### src/rtl/control_sequencer.sv
// Fetch/decode/execute sequencer driving register load, increment, bus, ALU and memory strobes.
// Strobes decode from state; memory-wait states raise write/increment strobes only on mem_ack.
module control_sequencer #(
  parameter int REG_N = 8,
  parameter int OPW   = 6
) (
  input  logic             clk,
  input  logic             rst_n,
  input  logic             start,
  input  logic [OPW-1:0]   ir_opcode,
  input  logic             z_flag,
  input  logic             mem_ack,
  output logic             LDIR,
  output logic             dr_read,
  output logic [REG_N-1:0] reg_we,
  output logic [REG_N-1:0] reg_inc,
  output logic [2:0]       bus_sel,
  output logic [1:0]       alu_op,
  output logic             mem_read,
  output logic             mem_write,
  output logic             busy,
  output logic             halted,
  output logic             illegal,
  output logic [3:0]       state_dbg
);

  typedef enum logic [3:0] {
    IDLE = 4'd0,  F1   = 4'd1,  F2  = 4'd2,  F3   = 4'd3,
    DEC  = 4'd4,  O1   = 4'd5,  O2  = 4'd6,  O3   = 4'd7,
    MRD  = 4'd8,  MRD2 = 4'd9,  MWR = 4'd10, MWR2 = 4'd11,
    JMP  = 4'd12, EXA  = 4'd13, HALT = 4'd14
  } state_t;

  localparam int PC = 0;
  localparam int AR = 1;
  localparam int DR = 2;
  localparam int AC = 3;
  localparam int R1 = 4;

  localparam logic [2:0] B_PC = 3'd0;
  localparam logic [2:0] B_DR = 3'd2;
  localparam logic [2:0] B_AC = 3'd3;

  localparam logic [1:0] ALU_PASS = 2'd0;
  localparam logic [1:0] ALU_ADD  = 2'd1;
  localparam logic [1:0] ALU_SUB  = 2'd2;
  localparam logic [1:0] ALU_CLR  = 2'd3;

  localparam logic [OPW-1:0] OP_NOP   = OPW'(0);
  localparam logic [OPW-1:0] OP_LOAD  = OPW'(1);
  localparam logic [OPW-1:0] OP_STORE = OPW'(2);
  localparam logic [OPW-1:0] OP_ADD   = OPW'(3);
  localparam logic [OPW-1:0] OP_SUB   = OPW'(4);
  localparam logic [OPW-1:0] OP_INCAC = OPW'(5);
  localparam logic [OPW-1:0] OP_JUMP  = OPW'(6);
  localparam logic [OPW-1:0] OP_JMPZ  = OPW'(7);
  localparam logic [OPW-1:0] OP_MOVR1 = OPW'(8);
  localparam logic [OPW-1:0] OP_CLAC  = OPW'(9);
  localparam logic [OPW-1:0] OP_HALT  = OPW'(63);

  state_t state;
  logic   illegal_q;

  always_ff @(posedge clk or negedge rst_n) begin
    if (!rst_n) begin
      state     <= IDLE;
      illegal_q <= 1'b0;
    end else begin
      case (state)
        IDLE: if (start) state <= F1;
        F1:   state <= F2;
        F2:   if (mem_ack) state <= F3;
        F3:   state <= DEC;
        DEC: begin
          case (ir_opcode)
            OP_NOP:                     state <= F1;
            OP_LOAD, OP_STORE, OP_JUMP: state <= O1;
            OP_JMPZ:                    state <= z_flag ? O1 : F1;
            OP_ADD, OP_SUB, OP_INCAC,
            OP_MOVR1, OP_CLAC:          state <= EXA;
            OP_HALT:                    state <= HALT;
            default: begin
              state     <= HALT;
              illegal_q <= 1'b1;
            end
          endcase
        end
        O1: state <= O2;
        O2: if (mem_ack) state <= (ir_opcode == OP_JUMP || ir_opcode == OP_JMPZ) ? JMP : O3;
        O3: state <= (ir_opcode == OP_LOAD) ? MRD : MWR;
        MRD:  if (mem_ack) state <= MRD2;
        MRD2: state <= F1;
        MWR:  state <= MWR2;
        MWR2: if (mem_ack) state <= F1;
        JMP:  state <= F1;
        EXA:  state <= F1;
        HALT: state <= HALT;
        default: state <= IDLE;
      endcase
    end
  end

  always_comb begin
    LDIR      = 1'b0;
    dr_read   = 1'b0;
    reg_we    = '0;
    reg_inc   = '0;
    bus_sel   = B_PC;
    alu_op    = ALU_PASS;
    mem_read  = 1'b0;
    mem_write = 1'b0;
    case (state)
      F1, O1: begin
        bus_sel    = B_PC;
        reg_we[AR] = 1'b1;
      end
      F2, O2: begin
        mem_read = 1'b1;
        dr_read  = 1'b1;
        if (mem_ack) begin
          reg_we[DR]  = 1'b1;
          reg_inc[PC] = 1'b1;
        end
      end
      F3: LDIR = 1'b1;
      // A not-taken JMPZ steps PC over its operand word.
      DEC: if (ir_opcode == OP_JMPZ && !z_flag) reg_inc[PC] = 1'b1;
      O3: begin
        bus_sel    = B_DR;
        reg_we[AR] = 1'b1;
      end
      MRD: begin
        mem_read = 1'b1;
        dr_read  = 1'b1;
        if (mem_ack) reg_we[DR] = 1'b1;
      end
      MRD2: begin
        bus_sel    = B_DR;
        reg_we[AC] = 1'b1;
      end
      MWR: begin
        bus_sel    = B_AC;
        reg_we[DR] = 1'b1;
      end
      MWR2: mem_write = 1'b1;
      JMP: begin
        bus_sel    = B_DR;
        reg_we[PC] = 1'b1;
      end
      EXA: begin
        case (ir_opcode)
          OP_ADD: begin
            alu_op     = ALU_ADD;
            reg_we[AC] = 1'b1;
          end
          OP_SUB: begin
            alu_op     = ALU_SUB;
            reg_we[AC] = 1'b1;
          end
          // AC reloads itself through PASS while its own incrementer adds one.
          OP_INCAC: begin
            bus_sel     = B_AC;
            reg_we[AC]  = 1'b1;
            reg_inc[AC] = 1'b1;
          end
          OP_MOVR1: begin
            bus_sel    = B_AC;
            reg_we[R1] = 1'b1;
          end
          OP_CLAC: begin
            alu_op     = ALU_CLR;
            reg_we[AC] = 1'b1;
          end
          default: ;
        endcase
      end
      default: ;
    endcase
  end

  assign busy      = (state != IDLE) && (state != HALT);
  assign halted    = (state == HALT);
  assign illegal   = illegal_q;
  assign state_dbg = state;

endmodule

### config.mk
export PLATFORM = ihp-sg13g2
export DESIGN_NAME = control_sequencer
export DESIGN_NICKNAME = d
export VERILOG_FILES = /design/src/rtl/control_sequencer.sv
export SDC_FILE = /design/constraint.sdc
export NUM_CORES = 1
export LEC_CHECK = 0
export BUFFER_PORTS_ARGS = -buffer_cell sg13g2_buf_2
export CORE_AREA = 20 20 83 86
export CTS_CLUSTER_DIAMETER = 120
export DETAILED_ROUTE_END_ITERATION = 6
export DIE_AREA = 0 0 103 106
export PLACE_DENSITY = 0.73
export SLEW_MARGIN = 40
export SYNTH_ARGS = -nofsm -noshare
export SYNTH_HDL_FRONTEND = slang
export SYNTH_SLANG_ARGS = --single-unit
### constraint.sdc
create_clock -name clk -period 1.1 [get_ports clk]
set_clock_uncertainty 0.1 [all_clocks]
set_input_delay 0.11 -clock clk [delete_from_list [all_inputs] [get_ports clk]]
set_output_delay 0.11 -clock clk [all_outputs]
set_load 0.005 [all_outputs]
# Yosys cells after proc, flatten, opt, wreduce, memory -nomap -nowiden

Index checks and enable logic that the tools add are counted.

Equality and inequality tests: 30
Mux-type cells: 29
Bitwise logic cells: 1
Reductions and logical operators: 19

Operators by type and width:

| cell                                                             | count |
|---|---|
| 4-bit one-hot mux with 13 select lines                           | 1 |
| 4-bit == test (second input constant)                            | 7 |
| 6-bit by 3-bit == test with 1-bit output (second input constant) | 4 |
| 4-bit 2-to-1 mux                                                 | 6 |
| 4-bit by 3-bit == test with 1-bit output (second input constant) | 4 |
| 4-bit one-hot mux with 4 select lines                            | 1 |
| 3-bit OR reduction                                               | 5 |
| 6-bit by 2-bit == test with 1-bit output (second input constant) | 2 |
| 6-bit by 4-bit == test with 1-bit output (second input constant) | 2 |
| 1-bit 2-to-1 mux                                                 | 12 |
| 2-bit one-hot mux with 3 select lines                            | 2 |
| 11-bit OR reduction                                              | 1 |
| 2-bit != test (second input constant)                            | 5 |
| 4-bit by 2-bit == test with 1-bit output (second input constant) | 2 |
| 6-bit by 1-bit == test with 1-bit output (second input constant) | 1 |
| 6-bit == test (second input constant)                            | 1 |
| 6-bit zero test                                                  | 1 |
| 2-bit 2-to-1 mux                                                 | 3 |
| 1-bit one-hot mux with 2 select lines                            | 3 |
| 5-bit AND reduction                                              | 1 |
| 5-bit OR reduction                                               | 1 |
| 4-bit by 1-bit == test with 1-bit output (second input constant) | 1 |
| 4-bit zero test                                                  | 1 |
| 4-bit != test (second input constant)                            | 1 |
| other kinds (9)                                                  | 11 |

Register bits: 5
Input port bits: 11
Output and inout port bits: 32

# Logic depth before layout (Yosys ltp)

Gate-level depths: netlist (run 1).

Depth in word-level cells: 5
Depth in mapped cells: 6

# Worst setup path before layout (run 1)

No wires, ideal clock.

Path type: flip-flop to flip-flop
From: register state[1], in the netlist state_dbg[1]
To: register state[0], in the netlist state_dbg[0]
Arrival: 0.777 ns
Required time: 0.883 ns
Slack: 0.106 ns
Cell stages (with the launch flop): 7
Cell sequence: dfrbpq_1 -> buf_8 -> or2_2 -> nor3_2 -> or3_2 -> nor2_1 -> a21o_1

Longest elaborated chain between the ends: 3
Elaborated cells on any way between the ends: 23
Those cells by class: eq/ne: 19; mux: 1; reduce/logical: 3

Ends and longest elaborated chain:

| item                                                                          | line | RTL |
|---|---|---|
| from (decl)                                                                   | 61   | `state_t state;` |
| from (signal assigned)                                                        | 78   | `OP_JMPZ: state <= z_flag ? O1 : F1;` |
| from (signal assigned)                                                        | 89   | `O2: if (mem_ack) state <= (ir_opcode == OP_JUMP \|\| ir_opcode == OP_JMPZ) ? JMP : O3;` |
| from (signal assigned)                                                        | 90   | `O3: state <= (ir_opcode == OP_LOAD) ? MRD : MWR;` |
| 4-bit == test (tied with other cells)                                         | 69   | `case (state)` |
| 3-bit OR reduction (no source line) or 2-bit != test (tied branches)          | n/a  |  |
| 4-bit one-hot mux with 13 select lines or 5-bit AND reduction (tied branches) | n/a  |  |

Parallel ways exist; a longest one is shown, timed or not.
A chain may end at the register's enable or synchronous reset.

# Worst setup path after layout (run 1)

From: register state[2], in the netlist state_dbg[2]
To: output bus_sel[1]

Longest elaborated chain between the ends: 3
Elaborated cells on any way between the ends: 7
Those cells by class: eq/ne: 5; mux: 1; reduce/logical: 1

Ends and longest elaborated chain:

| item                                                                      | line | RTL |
|---|---|---|
| 4-bit == test or 4-bit by 3-bit == test with 1-bit output (tied branches) | 112  | `case (state)` |
| 3-bit OR reduction (no source line)                                       | n/a  |  |
| 2-bit one-hot mux with 3 select lines (*)                                 | 112  |  |
| to (decl)                                                                 | 17   | `output logic [2:0] bus_sel,` |

Every way passes the cells marked *; elsewhere a longest branch is shown, timed or not.

==> flow_summary.toml, run 1 <==
[routing]
topRoutingLayerUsed = "Metal4"
first_iter_violations = 100
drt-metal2-wl_microns = 2510
route.metal3.wl_microns = 1930
viasPerCell = 5.74
vias = 1205
ant_nets = 0
wl_per_cell_microns = 22.6
totalWireLength_microns = 4740
drc = 0
drtPass1Iterations = 4
wl_metal4_microns = 301

[timing]
final-setup-viol-count = 1
fmax_ghz = 0.903
setup_slack_ps = -7.10
worst_pin_slew_ps = 204
rsz0062_at_grt = "yes"
post-route-period-util = 1.01
fanout_violations = 0
holdWs_ps = 77.1
relSlewSlack = 0.919
finalCriticalPeriod_ps = 1110
finalHoldViolCount = 0
slew_violations = 0
finalSetupTns_ps = -7.10

[floorplanning]
die_h_microns = 106
design.die.area_sq_um = 10900
die_w_microns = 103
core_sq_um = 3770
ioPinCount = 43
start_util = 0.410
tap_cells = 0
num_rows = 16

[clock_tree]
clock-sinks = 5
insertion_delay_ps = 150
cts_buffer_depth = 2
cts_made_buffers = 3
htree_levels = 1
clkTransAtPathRegs_ps = 40
cts_tree = "done"
cts-root-buf = "buf_2"

[power_and_ir_drop]
ir_drop_uv = 9800
fin_total_pwr_mw = 2.14
switching_share = 0.432
p_per_area_nw_per_um2 = 961
power_frac_seq = 0.214
p_int_mw = 1.22
p_clk_frac = 0.049
p_leak_nw = 108
p_sw_mw = 0.924
pwr-share-comb = 0.736

[yosys]
yosys_warnings = 1
post-synth-top-area-cell = "dfrbpq_1"
synth_common_cells = "nor2_1 (20), nand2_1 (14), buf_1 (12), o21ai_1 (12), a21oi_1 (10)"
synth_top_area_share = 0.158
synth_area_sq_um = 1550
synth_seq_area_share = 0.158
avgSynthCellArea_sq_um = 11.0
ys_types = 34
synthFlopType = "dfrbpq_1"
synth_area_leaders = "dfrbpq_1 (16%), nor2_1 (9.4%), o21ai_1 (7.0%), nand2_1 (6.6%), a21oi_1 (5.9%)"
yosysMostFrequentCell = "nor2_1"
ys_seq_elements = 5
synth_cells = 140

[global_routing]
grt.total_usage = 0.0543
grt_max_degree = 9
grt_pass1_wl_microns = 6690
antenna_found_initial = 0
overflow = 0
grt_pass1_vias = 1112

[placement]
place_inst = 189
place_area_sq_um = 1900
pre_cts_ws_ps = -1.01
place_congestion = 0.513
hpwl_microns = 3490
portBuffers = 32

[worst_setup_path]
end_kind = "primary output"
critPathArrivalTime_ps = 900
cp_max_fo = 7
start_kind = "flop"
critPathKind = "flop to primary output"
required_ps = 890

[cells_and_area]
syn_to_final_growth_pct = 44.0
final_area_sq_um = 2230
nNetsFinal = 222
layout.cells.non_filler = 210
final_core_util = 0.590
drive_gt1_frac = 0.371
final.fill_count = 233
antenna_cells = 0

[hold_path]
hold_class = "input port to async pin"

[run_status]
status = "complete, but fails checks"
violations = "negative setup slack"

[run]
maxCapViolCount = 0
## registers in the layout (all words and copies together), names as in the netlist
register / cells
state_dbg: 4
illegal: 1
## power by group through the flow
| stage | sequential [mW] | clock [mW] | combinational, mW |
|---|---|---|---|
| finish | 0.459 | 0.106 | 1.58 |
| global route | 0.468 | 0.114 | 1.70 |
| CTS | 0.441 | 0.105 | 1.32 |
| detailed placement | 0.453 | 0 | 1.20 |
| global placement | 0.451 | 0 | 1.19 |
| floorplan | 0.425 | 0 | 0.788 |
## cells in the final DEF, fill, tap and decap left out, types with 3 or more instances in the layout
cell type,instances
buf_2,41
buf_1,32
nand2_1,12
nor2_1,12
o21ai_1,12
nor2_2,10
tielo,10
a21oi_1,9
nand2b_1,7
nor3_1,5
buf_8,5
nor3_2,4
a221oi_1,4
dfrbpq_2,4
inv_1,3
or2_1,3
a21o_1,3
a22oi_1,3
## routing by layer
metal / vias up / global-route usage
Metal4: 0 / 0
Metal3: 57 / 0.0793
Metal2: 544 / 0.149
Metal1: 604 / -
Metal5: - / 0
## final cells by class
class,count,area [sq um],area share
multi-input combinational,110,1120,0.504
inverter,5,36.3,0.0163
tie,10,72.6,0.0326
clock inverter,1,5.44,0.00244
clock buffer,3,27.2,0.0122
timing repair buffer,76,709,0.319
sequential,5,252,0.113
## worst max-delay path, stage by stage (launching register included)
cell and delay (ps):
dfrbpq_2 220, buf_8 100, buf_8 70, inv_2 30
o21ai_1 70, a221oi_1 150, buf_2 110
## logic make-up after synthesis
group | share of synthesized area
AOI/OAI and AO/OA | 0.222
xor gates and xnor gates | 0.00939
buffers and inverters | 0.161
DFF | 0.158
muxes | 0.0235
other | 0.00470
and+or+nand+nor | 0.421
## final timing paths
path / slack [ps] / cells past startpoint / end / from
max in group asynchronous: 800 / 1 / illegal$_DFFE_PN0P_ / rst_n
hold reg to reg: 180 / 1 / illegal$_DFFE_PN0P_ / illegal$_DFFE_PN0P_
setup / recovery: -7 / 6 / bus_sel[1] / state_dbg[2]$_DFFE_PN0P_
min in group clk: 130 / 3 / state_dbg[0]$_DFFE_PN0P_ / mem_ack
setup reg to reg: 0 / 6 / state_dbg[0]$_DFFE_PN0P_ / state_dbg[0]$_DFFE_PN0P_
hold / removal: 80 / 1 / state_dbg[3]$_DFFE_PN0P_ / rst_n
## what timing repair did
action / 4_1_cts / 5_1_grt
cloned: 0 / 0
hold buffers: 0 / 0
resized for setup: 10 / 28
setup buffers: 7 / 11
pin swaps: 5 / 8
endpoints found under the setup margin: 15 / 20
(Power assumes the default switching activity.)
==> inputs of run 2 (changes only) <==
- PLACE_DENSITY: 0.73 -> 0.66
==> run 2 against run 1 <==
Compared with the run above: the run still ends with negative setup slack unresolved; clock-buffer cell count unchanged; utilization increased by 1.0 points; via count decreased by 6.2%; total power increased by 2.7%; hold slack improved by 1.3 ps; first-iteration DRC count shrank 8.0%; register-to-register slack better by 20 ps; global-route usage increased by 0.16 points; die area is the same; combinational power is 3% higher; critical endpoint unchanged.
==> flow_summary.toml, run 2 (synthesis gave the netlist of run 1 again) <==
[placement]
hpwl_microns = 3570
portBuffers = 32
place_congestion = 0.529

[power_and_ir_drop]
p_per_area_nw_per_um2 = 970
p_clk_frac = 0.047
p_leak_nw = 106
p_int_mw = 1.29
p_sw_mw = 0.909
switching_share = 0.414
fin_total_pwr_mw = 2.20
pwr-share-comb = 0.740
power_frac_seq = 0.213
ir_drop_uv = 8750

[global_routing]
overflow = 0
antenna_found_initial = 0
grt_pass1_wl_microns = 6900
grt_max_degree = 9
grt.total_usage = 0.0560
grt_pass1_vias = 1152

[timing]
holdWs_ps = 78.4
worst_pin_slew_ps = 189
final-setup-viol-count = 2
rsz0062_at_grt = "yes"
slew_violations = 0
relSlewSlack = 0.924
finalCriticalPeriod_ps = 1100
setup_slack_ps = -3.60
fmax_ghz = 0.906
finalHoldViolCount = 0
fanout_violations = 0
post-route-period-util = 1.00

[worst_setup_path]
start_kind = "flop"
reg2reg_from = "state_dbg[2]$_DFFE_PN0P_"
path_depth = 6
rrSetupSlack_ps = 20
cp_slowest_stage_delay_ps = 210
end_kind = "primary output"
cp_max_fo = 5
worstSetupStartpoint = "state_dbg[2]$_DFFE_PN0P_"
required_ps = 890
critPathArrivalTime_ps = 890
critPathKind = "flop to primary output"
reg2reg_depth = 8
path_cells = "buf_8 > buf_16 > inv_2 > o21ai_1 > a221oi_1 > buf_2"
crit_slowest_cell = "dfrbpq_2"
crit_family = "buffers and inverters"
cp_num_buf_inv = 4
r2r_end = "state_dbg[2]$_DFFE_PN0P_"

[clock_tree]
cts_buffer_depth = 2
clock-sinks = 5
clkTransAtPathRegs_ps = 40
htree_levels = 1
cts_made_buffers = 3
cts-root-buf = "buf_2"
cts_tree = "done"
insertion_delay_ps = 140

[routing]
totalWireLength_microns = 4620
first_iter_violations = 92
drtPass1Iterations = 4
vias = 1130
drc = 0
ant_nets = 0
wl_per_cell_microns = 22.1
viasPerCell = 5.41

[run]
maxCapViolCount = 0

[cells_and_area]
final_common_cell = "buf_2"
nNetsFinal = 221
final.fill_count = 234
multi_input_area_sq_um = 1120
drive_gt1_frac = 0.392
final_cell_mix = "buf_2 (45), buf_1 (26), nor2_1 (12), o21ai_1 (12), nand2_1 (11)"
register_area_sq_um = 252
antenna_cells = 0
largest_reg_flops = 4
final_core_util = 0.600
syn_to_final_growth_pct = 46.5

[run_status]
violations = "negative setup slack"
status = "complete, but fails checks"

[floorplanning]
num_rows = 16
design.die.area_sq_um = 10900
tap_cells = 0
core_sq_um = 3770
die_h_microns = 106
start_util = 0.410
ioPinCount = 43
die_w_microns = 103

[hold_path]
hold_class = "input port to async pin"
==> run 2: power groups by stage <==
stage	Combinational, mW	Sequential (mW)	Clock [mW]
after global placement	1.20	0.454	0
after floorplan	0.788	0.425	0
after detailed placement	1.22	0.459	0
final	1.62	0.469	0.103
after global routing	1.78	0.482	0.110
after CTS	1.42	0.458	0.105
==> run 2: final cells by class <==
cell class                 count  share of cell area
inverter                       5              0.0152
clock buffer                   3              0.0120
tie                           10              0.0321
multi-input combinational    110               0.493
sequential                     5               0.111
clock inverter                 1             0.00240
timing repair buffer          75               0.334
==> run 2: worst reg2reg max path, stage by stage (launching register included) <==
cell and delay, ps:
dfrbpq_2 210, buf_8 90, buf_16 70, buf_2 80
buf_8 80, nand2_1 40, o21ai_1 60, a221oi_1 150
a22oi_1 80
==> run 2: worst max path at each step <==
| stage | to | slack (ps) |
|---|---|---|
| 5_1_grt | state_dbg[2]$_DFFE_PN0P_ | -70 |
| 2_1_floorplan | state_dbg[0]$_DFFE_PN0P_ | 110 |
| 4_1_cts | alu_op[1] | -20 |
| 6_report | bus_sel[1] | -4 |
| 3_3_place_gp | alu_op[1] | 30 |
| 3_5_place_dp | bus_sel[1] | 9 |
==> run 2: timing repair <==
item,CTS,global route
endpoints found under the setup margin,17,17
gates resized for setup,13,30
setup buffers,10,3
pin swaps,5,11
hold buffers,0,0
==> run 2: layer usage <==
metal   vias to the layer above  share of wire  global-route usage  wire, microns
Metal5                        -              0                   0              0
Metal4                        0          0.035                   0            162
Metal3                       31           0.40              0.0823           1830
Metal2                      496           0.57               0.152           2620
Metal1                      603              -                   -              -
==> run 2: metrics by stage <==
step                cell area (sq um)  setup TNS (ps)  worst slack, ps  std cells
detailed placement               1920               0             9.21        192
finish                           2260           -6.97            -3.60        209
floorplan                        1610               0              106        149
global route                     2260            -619            -73.3        209
global placement                 1920               0             34.0        192
CTS                              2100           -45.7            -20.3        206
==> inputs of run 3 (changes only) <==
- PLACE_DENSITY: 0.66 -> 0.63
==> run 3 against run 2 <==
Compared with the run above: the run still ends with negative setup slack unresolved; die area is the same; register-to-register slack about the same; setup slack got worse by 18 ps; first-iteration DRC count fell by 5.4%; critical path depth shrank 1; utilization rose by 0.53 points; clock-buffer cell count stayed put; sequential share of layout area down 0.097 points; final cell count is 0.48% higher; largest power group unchanged; largest cell class unchanged; hold slack improved by 6.7 ps.
==> flow_summary.toml, run 3 (synthesis gave the netlist of run 1 again) <==
[timing]
finalCriticalPeriod_ps = 1120
setup_slack_ps = -21.2
relSlewSlack = 0.922
worst_pin_slew_ps = 195
fmax_ghz = 0.892
fanout_violations = 0
post-route-period-util = 1.02
final-setup-viol-count = 1
slew_violations = 0
rsz0062_at_grt = "yes"
finalSetupTns_ps = -21.2
finalHoldViolCount = 0

[worst_setup_path]
required_ps = 890
end_kind = "primary output"
path_cells = "nand2b_2 > nor2_2 > a21oi_2 > a221oi_1 > buf_2"
critPathArrivalTime_ps = 910
rrSetupSlack_ps = 10
cp_max_fo = 7
r2r_end = "state_dbg[0]$_DFFE_PN0P_"
worstSetupStartpoint = "state_dbg[3]$_DFFE_PN0P_"
reg2reg_depth = 6
cp_slowest_stage_delay_ps = 230
reg2reg_from = "state_dbg[0]$_DFFE_PN0P_"
critPathKind = "flop to primary output"
start_kind = "flop"
endpoint = "bus_sel[1]"
crit_slowest_cell = "dfrbpq_2"

[cells_and_area]
final.fill_count = 234
final_cell_mix = "buf_2 (47), buf_1 (26), nor2_2 (13), o21ai_1 (12), nand2_1 (11)"
syn_to_final_growth_pct = 47.8
final_area_sq_um = 2280
multi_input_area_sq_um = 1160
final_common_cell = "buf_2"
register_area_sq_um = 252
antenna_cells = 0
nNetsFinal = 222
drive_gt1_frac = 0.438
largest_reg_flops = 4

[global_routing]
antenna_found_initial = 0
grt.total_usage = 0.0546
grt_max_degree = 9
overflow = 0
grt_pass1_wl_microns = 6800
grt_pass1_vias = 1146

[power_and_ir_drop]
p_sw_mw = 0.952
ir_drop_uv = 7930
power_frac_seq = 0.214
p_clk_frac = 0.047
p_leak_nw = 105
pwr-share-comb = 0.739
p_int_mw = 1.27
p_per_area_nw_per_um2 = 972
fin_total_pwr_mw = 2.22
switching_share = 0.429

[clock_tree]
cts-root-buf = "buf_2"
cts_buffer_depth = 2
cts_tree = "done"
cts_made_buffers = 3
clock-sinks = 5
htree_levels = 1
insertion_delay_ps = 150
clkTransAtPathRegs_ps = 40

[routing]
drtPass1Iterations = 4
viasPerCell = 5.62
ant_nets = 0
wl_per_cell_microns = 22.7
drc = 0
first_iter_violations = 87
vias = 1181
totalWireLength_microns = 4770

[placement]
hpwl_microns = 3570
portBuffers = 32
place_area_sq_um = 1920
place_congestion = 0.548

[run_status]
violations = "negative setup slack"
status = "complete, but fails checks"

[floorplanning]
num_rows = 16
die_w_microns = 103
start_util = 0.410
core_sq_um = 3770
tap_cells = 0
design.die.area_sq_um = 10900
die_h_microns = 106
ioPinCount = 43

[hold_path]
hold_class = "input port to async pin"

[run]
maxCapViolCount = 0
## run 3: cell types whose count changed in the layout (fill, tap and decap cells not counted), moves of 2 or more
cell,delta
buf_2,+2
nor2_1,-3
nand2b_1,-3
nor2_2,+3
nand2b_2,+3
## run 3: metrics by stage
| stage | util | instances | worst slack [ps] | hold WS (ps) |
|---|---|---|---|---|
| floorplan | - | 149 | 106 | 107 |
| CTS | 0.553 | 199 | -17.7 | 84.6 |
| global route | 0.605 | 210 | -81.1 | 78.7 |
| detailed placement | 0.508 | 190 | 9.11 | 186 |
| global placement | 0.508 | 190 | 36.7 | 173 |
| finish | 0.605 | 210 | -21.2 | 85.2 |
## run 3: power by group through the flow
| stage | Sequential (mW) | Clock [mW] | Combinational [mW] |
|---|---|---|---|
| finish | 0.475 | 0.104 | 1.64 |
| global route | 0.486 | 0.114 | 1.79 |
| CTS | 0.456 | 0.105 | 1.43 |
| detailed placement | 0.449 | 0 | 1.25 |
| global placement | 0.444 | 0 | 1.24 |
| floorplan | 0.425 | 0 | 0.788 |
## run 3: final cells by class
class | count | area share
multi-input cells | 110 | 0.508
clock inverters | 1 | 0.00238
inverters | 5 | 0.0167
tie cells | 10 | 0.0318
flip-flops and latches | 5 | 0.110
clock buffers | 3 | 0.0119
repair buffers | 76 | 0.319
## run 3: worst min path at each step
| stage | startpoint | to | slack (ps) | cells after the start |
|---|---|---|---|---|
| 4_1_cts | rst_n | state_dbg[2]$_DFFE_PN0P_ | 80 | 1 |
| 3_5_place_dp | illegal$_DFFE_PN0P_ | illegal$_DFFE_PN0P_ | 190 | 1 |
| 6_report | rst_n | state_dbg[1]$_DFFE_PN0P_ | 90 | 1 |
| 5_1_grt | rst_n | state_dbg[2]$_DFFE_PN0P_ | 80 | 1 |
| 2_1_floorplan | rst_n | illegal$_DFFE_PN0P_ | 110 | 0 |
| 3_3_place_gp | illegal$_DFFE_PN0P_ | illegal$_DFFE_PN0P_ | 170 | 1 |
## run 3: worst max-delay path: cells and delay by family, from the launching register on
kind | cells | cell delay (ps)
AO/OA/AOI/OAI | 2 | 180
buffers and inverters | 1 | 110
flip-flops | 1 | 230
AND/OR/NAND/NOR | 2 | 250
## run 3: per-layer routing
layer   up-vias  wire length [microns]  global-route usage
Metal5        -                      0                   0
Metal4        0                    172                   0
Metal3       33                   2060              0.0859
Metal2      547                   2540               0.141
Metal1      601                      -                   -
## run 3: what timing repair did
item / 4_1_cts / 5_1_grt
setup buffers: 5 / 12
pin swaps: 7 / 13
hold buffers: 0 / 0
endpoints found under the setup margin: 15 / 20
resized for setup: 24 / 31
